## config.mk

```make
export PLATFORM = ihp-sg13g2
export DESIGN_NAME = saturating_subtract_pipe
export DESIGN_NICKNAME = d
export VERILOG_FILES = /design/src/rtl/sat_arith_pkg.sv /design/src/rtl/sat_sub_clamp.sv /design/src/rtl/saturating_subtract_pipe.sv
export SDC_FILE = /design/constraint.sdc
export NUM_CORES = 1
export LEC_CHECK = 0
export ABC_AREA = 1
export ABC_CLOCK_PERIOD_IN_PS = 2200
export BUFFER_PORTS_ARGS = -buffer_cell sg13g2_buf_2
export CAP_MARGIN = 20
export CORE_MARGIN = 17
export CORE_UTILIZATION = 56
export DETAILED_ROUTE_END_ITERATION = 16
export PLACE_DENSITY = 0.8
export SLEW_MARGIN = 0
export SYNTH_ARGS = -nofsm -noshare
export SYNTH_HDL_FRONTEND = slang
export SYNTH_SLANG_ARGS = --single-unit
```

## constraint.sdc

```tcl
create_clock -name clk -period 2.2 [get_ports clk]
set_input_delay 0.11 -clock clk [delete_from_list [all_inputs] [get_ports clk]]
set_output_delay 0.11 -clock clk [all_outputs]
set_load 0.01 [all_outputs]
```

## src/rtl/sat_arith_pkg.sv

```systemverilog
// Shared definitions for the saturating subtract datapath.
//   - sat_mode_e  : operand interpretation (unsigned / signed two's complement)
//   - sat_flags_t : saturation flag bundle {po, no, uf}
//   - sat_p_max / sat_n_max / sat_zero : clamp values for a given width,
//     returned at SAT_MAX_WIDTH bits; callers cast to their own width.
package sat_arith_pkg;

    localparam int SAT_MAX_WIDTH = 64;

    typedef enum logic {
        SAT_MODE_UNSIGNED = 1'b0,
        SAT_MODE_SIGNED   = 1'b1
    } sat_mode_e;

    typedef struct packed {
        logic po;   // signed positive overflow, clamped to P_MAX
        logic no;   // signed negative overflow, clamped to N_MAX
        logic uf;   // unsigned borrow, clamped to zero
    } sat_flags_t;

    // Largest positive signed value: {0, 1..1}
    function automatic logic [SAT_MAX_WIDTH-1:0] sat_p_max(input int unsigned width);
        return (SAT_MAX_WIDTH'(1) << (width - 1)) - SAT_MAX_WIDTH'(1);
    endfunction

    // Most negative signed value: {1, 0..0}
    function automatic logic [SAT_MAX_WIDTH-1:0] sat_n_max(input int unsigned width);
        return SAT_MAX_WIDTH'(1) << (width - 1);
    endfunction

    function automatic logic [SAT_MAX_WIDTH-1:0] sat_zero(input int unsigned width);
        return (width == 0) ? '0 : '0;
    endfunction

endpackage

```

## src/rtl/sat_sub_clamp.sv

```systemverilog
// Combinational clamp stage for a saturating subtract R = A - B.
// Works only from the wrapped difference and the operand sign bits, so the
// upstream stage does not need to carry the full operands.
// Ports:
//   diff    in   WIDTH  wrapped difference A - B
//   a_msb   in   1      sign bit of A
//   b_msb   in   1      sign bit of B
//   mode    in   1      sat_mode_e, signed or unsigned interpretation
//   result  out  WIDTH  clamped difference
//   flags   out  3      {po, no, uf}; only the active mode's flags can be set
module sat_sub_clamp
    import sat_arith_pkg::*;
#(
    parameter int WIDTH = 32
) (
    input  logic [WIDTH-1:0] diff,
    input  logic             a_msb,
    input  logic             b_msb,
    input  sat_mode_e        mode,
    output logic [WIDTH-1:0] result,
    output sat_flags_t       flags
);

    localparam logic [WIDTH-1:0] P_MAX = WIDTH'(sat_p_max(WIDTH));
    localparam logic [WIDTH-1:0] N_MAX = WIDTH'(sat_n_max(WIDTH));
    localparam logic [WIDTH-1:0] ZERO  = WIDTH'(sat_zero(WIDTH));

    logic d_msb;
    logic po;
    logic no;
    logic uf;

    assign d_msb = diff[WIDTH-1];

    // Signed overflow: operands of opposite sign and the result sign disagrees with A.
    assign po = (mode == SAT_MODE_SIGNED) &  !a_msb &  b_msb &  d_msb;
    assign no = (mode == SAT_MODE_SIGNED) &   a_msb & !b_msb & !d_msb;

    // Borrow out of the MSB column: either 0-1 there, or equal MSBs with a
    // borrow coming in, and that incoming borrow is exactly what D[MSB] shows.
    assign uf = (mode == SAT_MODE_UNSIGNED) &
                ((!a_msb & b_msb) | (!(a_msb ^ b_msb) & d_msb));

    // NOTE: every signal written in always_comb gets a default first, so no
    // path through the block can leave it unassigned and infer a latch.
    always_comb begin
        result = diff;
        if (po) begin
            result = P_MAX;
        end else if (no) begin
            result = N_MAX;
        end else if (uf) begin
            result = ZERO;
        end
    end

    assign flags = '{po: po, no: no, uf: uf};

endmodule

```

## src/rtl/saturating_subtract_pipe.sv

```systemverilog
// Two-stage pipelined saturating subtractor R = A - B with valid/ready on
// both sides, sticky saturation status and a saturating event counter.
//   S1: wrapped difference, operand sign bits and mode.
//   S2: clamped result and saturation flags (drives the out_* payload).
// Ports:
//   clk, rst_n                 clock, synchronous active-low reset
//   in_valid/in_ready          operand handshake
//   in_signed, in_a, in_b      mode (1 = signed), minuend, subtrahend
//   out_valid/out_ready        result handshake
//   out_result                 clamped difference
//   out_po, out_no, out_uf     saturation flags of the presented result
//   clear_sticky               clears sticky_sat and sat_count
//   sticky_sat                 set by any saturated result that transfers out
//   sat_count                  saturated transfers seen, holds at all-ones
module saturating_subtract_pipe
    import sat_arith_pkg::*;
#(
    parameter int WIDTH     = 32,
    parameter int CNT_WIDTH = 8
) (
    input  logic                 clk,
    input  logic                 rst_n,
    input  logic                 in_valid,
    output logic                 in_ready,
    input  logic                 in_signed,
    input  logic [WIDTH-1:0]     in_a,
    input  logic [WIDTH-1:0]     in_b,
    output logic                 out_valid,
    input  logic                 out_ready,
    output logic [WIDTH-1:0]     out_result,
    output logic                 out_po,
    output logic                 out_no,
    output logic                 out_uf,
    input  logic                 clear_sticky,
    output logic                 sticky_sat,
    output logic [CNT_WIDTH-1:0] sat_count
);

    // Stage 1 registers
    logic             s1_valid;
    logic [WIDTH-1:0] s1_diff;
    logic             s1_a_msb;
    logic             s1_b_msb;
    sat_mode_e        s1_mode;

    // Stage 2 registers
    logic             s2_valid;
    logic [WIDTH-1:0] s2_result;
    sat_flags_t       s2_flags;

    // Clamp stage outputs
    logic [WIDTH-1:0] clamp_result;
    sat_flags_t       clamp_flags;

    logic s1_adv;
    logic s2_adv;
    logic sat_evt;

    // A stage may load when it is empty or its contents move on this cycle.
    assign s2_adv   = !s2_valid | out_ready;
    assign s1_adv   = !s1_valid | s2_adv;
    assign in_ready = s1_adv;

    // NOTE: sequential state uses non-blocking assignments so every register
    // samples the pre-edge values and stage order in the source is irrelevant.
    always_ff @(posedge clk) begin
        if (!rst_n) begin
            s1_valid <= 1'b0;
            s1_diff  <= '0;
            s1_a_msb <= 1'b0;
            s1_b_msb <= 1'b0;
            s1_mode  <= SAT_MODE_UNSIGNED;
        end else if (s1_adv) begin
            s1_valid <= in_valid;
            if (in_valid) begin
                s1_diff  <= in_a - in_b;
                s1_a_msb <= in_a[WIDTH-1];
                s1_b_msb <= in_b[WIDTH-1];
                s1_mode  <= sat_mode_e'(in_signed);
            end
        end
    end

    sat_sub_clamp #(
        .WIDTH (WIDTH)
    ) u_clamp (
        .diff   (s1_diff),
        .a_msb  (s1_a_msb),
        .b_msb  (s1_b_msb),
        .mode   (s1_mode),
        .result (clamp_result),
        .flags  (clamp_flags)
    );

    // NOTE: the payload registers are reset as well as the valids, because the
    // result and flag outputs must read zero after reset, not stale data.
    always_ff @(posedge clk) begin
        if (!rst_n) begin
            s2_valid  <= 1'b0;
            s2_result <= '0;
            s2_flags  <= '0;
        end else if (s2_adv) begin
            s2_valid <= s1_valid;
            if (s1_valid) begin
                s2_result <= clamp_result;
                s2_flags  <= clamp_flags;
            end
        end
    end

    assign out_valid  = s2_valid;
    assign out_result = s2_result;
    assign out_po     = s2_flags.po;
    assign out_no     = s2_flags.no;
    assign out_uf     = s2_flags.uf;

    assign sat_evt = out_valid & out_ready & (|s2_flags);

    // A saturation event in the same cycle as clear_sticky wins: the clear
    // drops history and the new event is recorded on top.
    always_ff @(posedge clk) begin
        if (!rst_n) begin
            sticky_sat <= 1'b0;
            sat_count  <= '0;
        end else begin
            sticky_sat <= sat_evt | (sticky_sat & !clear_sticky);
            if (clear_sticky) begin
                sat_count <= CNT_WIDTH'(sat_evt);
            end else if (sat_evt && (sat_count != '1)) begin
                sat_count <= sat_count + 1'b1;
            end
        end
    end

endmodule

```

### After elaboration in Yosys (flattened, before gate mapping)

Index checks and enable logic that the tools add are counted.

| word-level totals | value |
|---|---|
| register bits after elaboration | 81 |
| output and inout port bits | 46 |
| word-level logic and storage cells | 53 |

| cells by class | value |
|---|---|
| add/sub/neg operators | 2 |
| eq/ne operators | 1 |
| muxes and demuxes | 5 |
| bitwise gates (word level) | 19 |
| reductions and logical operators | 13 |

Operator list:

| cell | count |
|---|---|
| 32-bit 2-to-1 mux | 3 |
| 32-bit subtractor | 1 |
| 1-bit bitwise AND | 12 |
| 8-bit by 1-bit adder with 8-bit output (second input constant) | 1 |
| 8-bit inequality test (second input constant) | 1 |
| 1-bit zero test | 7 |
| 1-bit bitwise OR | 4 |
| 2-bit AND reduction | 2 |
| 3-bit OR reduction | 1 |
| 1-bit 2-to-1 mux | 2 |
| 1-bit NOT | 2 |
| 2-bit nonzero test | 1 |
| 2-bit OR reduction | 1 |
| 1-bit logical AND | 1 |
| 1-bit bitwise XOR | 1 |

### Logic depth before layout (Yosys ltp)

Gate-level depths: netlist of the first run.

| depth | value |
|---|---|
| depth after elaboration | 8 |
| mapped depth | 36 |

### Hierarchy

A second synthesis of the first run with hierarchy kept.

| second synthesis, totals | value |
|---|---|
| cells, all modules | 697 |
| area total of the unflattened synthesis | 9,612.6 µm² |

By module, submodules not included:

| module | instances | cells each | area an instance (µm²) |
|---|---|---|---|
| saturating_subtract_pipe | 1 | 606 | 8,631.0 |
| sat_sub_clamp | 1 | 91 | 981.6 |

### Worst setup path after synthesis of the first run

No wires, ideal clock.

| timing path | value |
|---|---|
| kind | input to register |
| start | in in_b[2] |
| end | reg s1_diff[31] |
| arrival time | 1.884 ns |
| required time | 2.077 ns |
| slack | 0.193 ns |
| stages on the path | 34 |
| cells stage by stage | xnor2_1 -> nor2b_2 -> nor2b_2 -> nand2_2 -> nand3_1 -> nand2_2 -> nand2_2 -> nand2_2 -> nand2_2 -> nand2_2 -> nand2_2 -> nand2_2 -> nand2_2 -> nand2_2 -> nand2_2 -> nand2_2 -> nand2_2 -> nand2_2 -> nand2_1 -> nand2_2 -> nand2_2 -> nand2_2 -> nand2_1 -> nand2_2 -> nand2_2 -> nand2_2 -> nand2_1 -> nand2_2 -> nand2_2 -> nand2_2 -> nand3_1 -> nand2_2 -> xor2_1 -> a21oi_2 |

| between the ends | value |
|---|---|
| word-level cells in the longest chain between the ends | 1 |

Ends and longest elaborated chain:

| what | RTL line | text |
|---|---|---|
| start: declaration | saturating_subtract_pipe.sv:27 | `input logic [WIDTH-1:0] in_b,` |
| 32-bit subtractor | saturating_subtract_pipe.sv:76 | `s1_diff <= in_a - in_b;` |
| end signal: assignment | saturating_subtract_pipe.sv:76 |  |
| end: declaration | saturating_subtract_pipe.sv:41 | `logic [WIDTH-1:0] s1_diff;` |

No other way between the ends.
A chain may end at the register's enable or synchronous reset.

### Worst setup path after layout of the first run

| timing path | value |
|---|---|
| start | in in_a[1] |
| end | reg s1_diff[31] |

| between the ends | value |
|---|---|
| word-level cells in the longest chain between the ends | 1 |

Ends and longest elaborated chain:

| what | RTL line | text |
|---|---|---|
| start: declaration | saturating_subtract_pipe.sv:26 | `input logic [WIDTH-1:0] in_a,` |
| 32-bit subtractor | saturating_subtract_pipe.sv:76 |  |

No other way between the ends.

==> impl_metrics.tcl, run 1 <==
set metrics [dict create \
    outcome "complete, but fails checks" \
    failed_checks "max-fanout violations" \
    gr-usage-all-layers_pct 8.92 \
    fin_util_pct 73.4 \
    hold_class "input pin to flip-flop" \
    cp.required_ps 2400 \
    cp_top_family "simple AND/OR/NAND/NOR gates" \
    yosysWarnings 1 \
    h-tree-depth 4 \
    critPathKind "input pin to flip-flop" \
    dieArea_um2 25400 \
    io_pins 116 \
    start_kind "input pin" \
    setup_viol 0 \
    clock_latency_ps 330 \
    fp.coreArea_um2 15100 \
    dp_hpwl_um 13800 \
    antenna_found_initial 0 \
    cts.clk_slew.worst_paths_ps 40 \
    syn_area_per_cell_um2 14.5 \
    synthDistinctLibCells 27 \
    fin_total_pwr_mw 3.53 \
    fin_nets 920 \
    whs_ps 29.0 \
    vias 4399 \
    rsz0062_at_grt "no" \
    grt_pass1_wl_um 26900 \
    area_growth_pct 25.7 \
    synthCells 609 \
    multiInputGateArea_um2 4240 \
    drive_gt1_share_pct 24.2 \
    cts_setup_buffers 0 \
    fill_cells 752 \
    port_buffers 115 \
    hold_viol 0 \
    initial_utilization_pct 58.4 \
    endpoint_kind "flip-flop" \
    n_antenna_cell 0 \
    critPathArrivalTime_ps 2110 \
    overflow 0 \
    yosysMostFrequentCell "a21oi_1" \
    maxSlewViolCount 0 \
    maxCapViolations 0 \
    cts_tree "built" \
    vdd_ir_drop_max_v 0.00540 \
    netlist_area_um2 8820 \
    synth_area_leader_cell "dfrbpq_1" \
    dr.pass1.iters 5 \
    slowest_delay_ps 130 \
    dr.first_iter.drc_count 262 \
    synth-xor-area-share_pct 5.76 \
    grt_max_degree 17 \
    die_w_um 159 \
    synth_compound_area_share_pct 18.1 \
    period_needed_ps 1910 \
    tap_cells 0 \
    cts_root_buffer "buf_4" \
    place_ws_ps -39.1 \
    worst_pin_slew_ps 320 \
    finalCritPeriodShare_pct 86.6 \
    rows 32 \
    wirelength_um 16700 \
    numCtsBuffers 17 \
    yosys.area_share.simple_pct 24.2 \
    max_freq_mhz 525 \
    cp.depth 37 \
    slowest_stage "a21oi_2" \
    crit_top_cell "nand2_2" \
    synth_mux_area_share_pct 0 \
    setup_ws_ps 294 \
    route.detailed.drc 0 \
    power.density_nw_per_um2 318 \
    crit_buf_inv 2 \
    yosysTopAreaCellShare_pct 45.0 \
    fin_worst_skew_ps 4.14 \
    antenna_left 0 \
    first_global_vias 4497 \
    hold_depth 3 \
    r2r_cells 8 \
    synth_comb_area_leader "simple AND/OR/NAND/NOR gates" \
    ys_seq_area_share_pct 45.0 \
    cts.path.max_buffers 2 \
    gp_congestion 0.518 \
    hold_buffers 4 \
    yosys-top-cells-area "dfrbpq_1 (45%), a21oi_1 (12%), o21ai_1 (5.1%)" \
    die_y_um 159 \
    wire_per_inst_um 19.4 \
    synth_top_flop_cell "dfrbpq_1" \
    relSlewSlack_pct 87.2 \
    cts-resized-gates 0 \
    vias_per_cell 5.10 \
    cts_sinks 81 \
    drv_fanout 1 \
    synth.ff_latch_count 81 \
    p_leak_nw 309 \
    critPathMaxFanout 2 \
    yosys-top-cells-count "a21oi_1 (120), dfrbpq_1 (81), inv_1 (52)" \
    regArea_um2 3970 \
]
## worst paths after layout
kind	from	endpoint	slack (ps)
max	in_a[1]	s1_diff[31]	290
min	out_ready	out_valid	30
max reg2reg	out_valid	out_result[8]	690
min reg2reg	sticky_sat	sticky_sat	290
## power by group
group	internal (mW)	switching [mW]
clock	0.568	0.391
combinational	0.190	0.251
sequential	2.09	0.0337
total	2.85	0.676
## metrics by stage
stage	instance area, um^2	TNS [ps]	cells
finish	11100	0	863
CTS	11100	0	861
global route	11100	0	863
detailed placement	10500	-39.1	825
floorplan	9400	0	689
global placement	10500	0	825
## cell families after synthesis
family,count (synthesis)
AND/OR/NAND/NOR,235
other,1
buffers and inverters,83
AO/OA/AOI/OAI,174
flip-flops,81
XOR/XNOR,35
## layout by cell type, fill, tap and decap left out, types with 40 or more instances in the layout
master      n
dfrbpq_1   81
tiehi      81
nand3_1    40
inv_1      67
nand2_2    40
o21ai_1    50
nor2_1     40
buf_2     116
nand2_1    42
a21oi_1   120
buf_1      48
## final cells by class
class,count,share of cell area [%]
clock buffer,17,3.54
clock inverter,15,0.736
inverter,55,2.85
multi-input combinational,444,38.3
sequential,81,35.8
tie,81,5.30
timing repair buffer,170,13.5
## worst reg2reg max path, stage by stage, from the launching register on
cell and delay [ps]:
dfrbpq_1 200, nand2b_1 80, nand2_1 160, buf_1 140, a21oi_1 260, buf_1 220
buf_1 150, nand3_1 100, a21oi_1 90
## metal layers
layer   vias to the layer above  wire length, um  GRT usage [%]
Metal2                     1851             9440           23.3
Metal1                     2476                -              -
Metal3                       70             7010           13.5
Metal5                        -                4              0
Metal4                        2              253              0
Power figures use the tool's default switching activity.
==> inputs of run 2 (changes only) <==
- REMOVE_ABC_BUFFERS: unset -> 1
==> run 2 against run 1 <==
  * The run still ends with max-fanout violations unresolved
  * Sequential cell count did not move
  * Worst hold slack improved by 1.1 ps
  * Sequential share of layout area rose by 0.14 points
  * Setup slack got worse by 1.6 ps
  * Die area did not move
  * Critical endpoint is now s1_diff[30]
  * Largest power group unchanged
==> impl_metrics.tcl, run 2 (synthesized netlist as in run 1, its figures left out) <==
set metrics [dict create \
    tap_cells 0 \
    route.metal3.wl_um 6640 \
    seqPwrFrac_pct 60.5 \
    vdd_ir_drop_max_v 0.00721 \
    rrSetupSlack_ps 600 \
    place_inst 817 \
    die_y_um 159 \
    hold_buffers 6 \
    critPathMaxFanout 2 \
    wirelength_um 16900 \
    setup_ws_ps 293 \
    rsz0062_at_grt "no" \
    p_sw_uw 668 \
    setup_viol 0 \
    start_kind "input pin" \
    fin_nets 913 \
    hold_depth 3 \
    multiInputGateArea_um2 4240 \
    fin_total_pwr_mw 3.52 \
    drive_gt1_share_pct 24.3 \
    grt_pass1_wl_um 26700 \
    r2r-end "s1_b_msb" \
    clkPwrFrac_pct 27.2 \
    fin_util_pct 73.1 \
    outcome "complete, but fails checks" \
    slowest_stage "a21oi_2" \
    cts.path.max_buffers 2 \
    crit_top_cell "nand2_2" \
    cp_top_family "simple AND/OR/NAND/NOR gates" \
    wire_per_inst_um 19.7 \
    dr.pass1.iters 4 \
    cts_root_buffer "buf_4" \
    rows 32 \
    gr-usage-all-layers_pct 8.80 \
    endpoint_kind "flip-flop" \
    die_w_um 159 \
    final_cell_mix "a21oi_1 (120), buf_2 (115), dfrbpq_1 (81), tiehi (81), inv_1 (67)" \
    cts_tree "built" \
    antenna_found_initial 0 \
    first_global_vias 4441 \
    instances_no_fill 856 \
    hold_class "input pin to flip-flop" \
    highest_layer "Metal5" \
    vias_per_cell 5.16 \
    cp.required_ps 2410 \
    p_leak_nw 317 \
    final_common_cell "a21oi_1" \
    holdCritStartpoint "out_ready" \
    numCtsBuffers 17 \
    failed_checks "max-fanout violations" \
    dr.first_iter.drc_count 252 \
    period_needed_ps 1910 \
    max_freq_mhz 524 \
    critPathArrivalTime_ps 2110 \
    whs_ps 30.0 \
    io_pins 116 \
    h-tree-depth 4 \
    antenna_left 0 \
    cts.clk_slew.worst_paths_ps 30 \
    overflow 0 \
    fill_cells 720 \
    maxCapViolations 0 \
    crit_buf_inv 2 \
    gp_congestion 0.515 \
    wl_metal2_um 9910 \
    port_buffers 115 \
    critPathKind "input pin to flip-flop" \
    cts_sinks 81 \
    route.detailed.drc 0 \
    whs_endpoint "sticky_sat" \
    drv_fanout 1 \
    place_ws_ps -49.5 \
    clock_latency_ps 330 \
    n_antenna_cell 0 \
    metal4WireLength_um 297 \
    intPower_mw 2.85 \
    initial_utilization_pct 58.4 \
    cts-resized-gates 0 \
    combPwrFrac_pct 12.4 \
    finalCritPeriodShare_pct 86.7 \
    relSlewSlack_pct 82.2 \
    fp.coreArea_um2 15100 \
    cts_setup_buffers 0 \
    grt_max_degree 17 \
    power.density_nw_per_um2 318 \
    reg2reg_from "out_valid" \
    slowest_delay_ps 110 \
    maxSlewViolCount 0 \
    worst_pin_slew_ps 447 \
    dp_hpwl_um 13900 \
    p_sw_share_pct 19.0 \
    dieArea_um2 25400 \
    fin_worst_skew_ps 3.48 \
    area_growth_pct 25.2 \
    vias 4421 \
    regArea_um2 3970 \
    r2r_cells 7 \
    hold_viol 0 \
]
run 2: layer usage:
metal   track usage, %  vias up
Metal1               -     2461
Metal2            24.0     1886
Metal3            12.6       72
Metal4               0        2
Metal5               0        -
run 2: worst max path at each step:
stage               from     endpoint  slack, ps  depth (start not counted)
3_3_place_gp     in_a[1]  s1_diff[31]         20                         37
3_5_place_dp     in_a[1]  s1_diff[31]        -50                         37
4_1_cts          in_a[1]  s1_diff[30]        290                         36
2_1_floorplan  out_valid     s1_a_msb       -110                          6
6_report         in_a[1]  s1_diff[30]        290                         36
5_1_grt          in_a[1]  s1_diff[30]        110                         36
run 2: worst min-delay path, cell delays in order:
cell	delay, ps
buf_2	60
nand3b_1	80
o21ai_1	70
run 2: power groups by stage:
| stage | clock, mW | combinational, mW | sequential, mW |
|---|---|---|---|
| after floorplan | 0 | 0.277 | 2.14 |
| after global placement | 0 | 0.408 | 2.14 |
| after detailed placement | 0 | 0.425 | 2.15 |
| after CTS | 0.973 | 0.433 | 2.13 |
| after global routing | 1.03 | 0.485 | 2.13 |
| final | 0.955 | 0.435 | 2.13 |
run 2: final cells by class:
class	instances	area share, %
multi-input combinational	444	38.4
clock inverter	15	0.739
timing repair buffer	163	13.2
clock buffer	17	3.55
sequential	81	35.9
tie	81	5.32
inverter	55	2.86
run 2: through the flow:
step,area [um^2],setup TNS [ps]
final,11000,0
after detailed placement,10500,-98.7
after floorplan,9110,-318
after global placement,10500,0
after CTS,11000,0
after global routing,11000,0
==> inputs of run 3 (changes only) <==
- CORE_UTILIZATION: 56 -> 57
- SYNTH_HIERARCHICAL: unset -> 1
==> run 3 against run 2 <==
  * The run still ends with max-fanout violations unresolved
  * Maximum frequency decreased by 1.5%
  * Total power increased by 5.5%
  * Worst hold slack got worse by 7.3 ps
  * Sequential power about the same
  * Critical path type unchanged
  * Cell count increased by 12%
  * First-iteration DRC count increased by 20%
==> impl_metrics.tcl, run 3 <==
set metrics [dict create \
    cts_tree "built" \
    yosysMostFrequentCell "a21oi_1" \
    max_freq_mhz 516 \
    final_cell_mix "buf_2 (115), a21oi_1 (101), inv_1 (100)" \
    antenna_left 0 \
    period_needed_ps 1940 \
    first_global_vias 5070 \
    tap_cells 0 \
    port_buffers 115 \
    ys_seq_area_share_pct 41.3 \
    drv_fanout 1 \
    grt_max_degree 17 \
    gr-usage-all-layers_pct 9.24 \
    gp_congestion 0.493 \
    vias 4952 \
    placed_area_um2 11300 \
    syn_area_per_cell_um2 13.8 \
    worst_pin_slew_ps 342 \
    dr.first_iter.drc_count 302 \
    fp.coreArea_um2 16100 \
    dieArea_um2 26900 \
    crit_buf_inv 2 \
    final_common_cell "buf_2" \
    synth_area_leader_cell "dfrbpq_1" \
    route.detailed.drc 0 \
    outcome "complete, but fails checks" \
    cts_root_buffer "buf_4" \
    numCtsBuffers 17 \
    critPathArrivalTime_ps 2150 \
    crit_top_cell "nand2_2" \
    grt_pass1_wl_um 29300 \
    yosys-top-cells-count "a21oi_1 (101), inv_1 (85), dfrbpq_1 (81)" \
    cts_setup_buffers 0 \
    seqPwrFrac_pct 58.1 \
    finalCritPeriodShare_pct 88.0 \
    start_kind "input pin" \
    hold_viol 0 \
    netlist_area_um2 9610 \
    instances_no_fill 957 \
    antenna_found_initial 0 \
    power.density_nw_per_um2 314 \
    cp_top_family "simple AND/OR/NAND/NOR gates" \
    cts_sinks 81 \
    area_growth_pct 23.1 \
    endpoint_kind "flip-flop" \
    critPathKind "input pin to flip-flop" \
    wl_metal2_um 10100 \
    dp_hpwl_um 14700 \
    slowest_delay_ps 140 \
    highest_layer "Metal5" \
    maxCapViolations 0 \
    clkPwrFrac_pct 26.8 \
    cts.clk_slew.worst_paths_ps 40 \
    yosysTopAreaCellShare_pct 41.3 \
    setup_viol 0 \
    cp.required_ps 2410 \
    failed_checks "max-fanout violations" \
    n_antenna_cell 0 \
    route.metal3.wl_um 7490 \
    wire_per_inst_um 18.8 \
    p_sw_uw 787 \
    setup_ws_ps 263 \
    synth_top_flop_cell "dfrbpq_1" \
    fill_cells 776 \
    yosys-top-cells-area "dfrbpq_1 (41%), a21oi_1 (9.5%), nand2_2 (8.8%)" \
    slowest_stage "o21ai_1" \
    synth.ff_latch_count 81 \
    rows 33 \
    h-tree-depth 4 \
    cts.path.max_buffers 2 \
    place_inst 919 \
    p_leak_nw 339 \
    vdd_ir_drop_max_v 0.00407 \
    synthCells 697 \
    clock_latency_ps 330 \
    overflow 0 \
    die_w_um 164 \
    maxSlewViolCount 0 \
    fin_area_um2 11800 \
    intPower_mw 2.92 \
    metal4WireLength_um 406 \
    p_sw_share_pct 21.2 \
    dr.pass1.iters 4 \
    relSlewSlack_pct 86.4 \
    io_pins 116 \
    fin_total_pwr_mw 3.71 \
    initial_utilization_pct 59.7 \
    rsz0062_at_grt "no" \
    yosysWarnings 4 \
    wirelength_um 18000 \
    combPwrFrac_pct 15.1 \
    synthDistinctLibCells 25 \
    fin_worst_skew_ps 5.65 \
    critPathMaxFanout 2 \
    hold_class "input pin to flip-flop" \
    vias_per_cell 5.17 \
    fin_nets 1014 \
    die_y_um 164 \
    drive_gt1_share_pct 25.7 \
    place_ws_ps -79.9 \
]
[run 3: timing repair]
action	4_1_cts	5_1_grt
gates resized for setup	0	0
hold endpoints to repair	7	0
hold buffers	6	0
[run 3: cells by family (layout without fill, tap and decap cells)]
group / count (synthesis) / count (layout) / synth area share [%]
flops: 81 / 81 / 41.3
compound gates: 176 / 176 / 16.7
buf+inv: 128 / 308 / 10.0
simple gates: 276 / 276 / 26.6
xor+xnor: 35 / 35 / 5.29
other cells: 1 / 81 / 0.0755
[run 3: metrics by stage]
stage / hold WS [ps] / TNS (ps) / util, %
2_1_floorplan: 197 / 0 / -
3_3_place_gp: 275 / 0 / 69.9
3_5_place_dp: 278 / -158 / 69.9
4_1_cts: 6.33 / 0 / 73.5
5_1_grt: 17.3 / 0 / 73.5
6_report: 22.7 / 0 / 73.5
[run 3: worst register-to-register path, stage by stage (launching register included)]
cell      delay, ps
dfrbpq_1        190
nand2b_1         70
nor2_1           60
nor2_1          280
buf_1           210
buf_1           180
o21ai_1         110
a21oi_1         100
[run 3: path summary, 6_finish.rpt]
check / from / to / slack (ps) / cells after the start
max reg2reg: out_valid / s1_diff[25] / 870 / 7
min reg2reg: out_result[6] / out_result[6] / 280 / 2
max: in_b[0] / s1_diff[31] / 260 / 37
min: out_ready / out_valid / 20 / 3
[run 3: cell type report]
type | instances | area, um^2 | area share (%)
multi-input cells | 487 | 4670 | 39.5
flip-flops and latches | 81 | 3970 | 33.5
repair buffers | 185 | 1610 | 13.6
tie cells | 81 | 588 | 4.97
inverters | 91 | 517 | 4.37
clock buffers | 17 | 392 | 3.31
clock inverters | 15 | 81.6 | 0.690
[run 3: power by group through the flow]
stage / logic (mW) / registers (mW) / clock network, mW
floorplan: 0.346 / 2.17 / 0
global placement: 0.530 / 2.17 / 0
detailed placement: 0.548 / 2.18 / 0
CTS: 0.558 / 2.16 / 1.01
global route: 0.627 / 2.16 / 1.08
finish: 0.559 / 2.16 / 0.995
[run 3: per-layer routing]
layer | track usage [%] | up-vias
Metal1 | - | 2712
Metal4 | 0.0681 | 2
Metal3 | 13.9 | 84
Metal2 | 24.1 | 2154
Metal5 | 0 | -
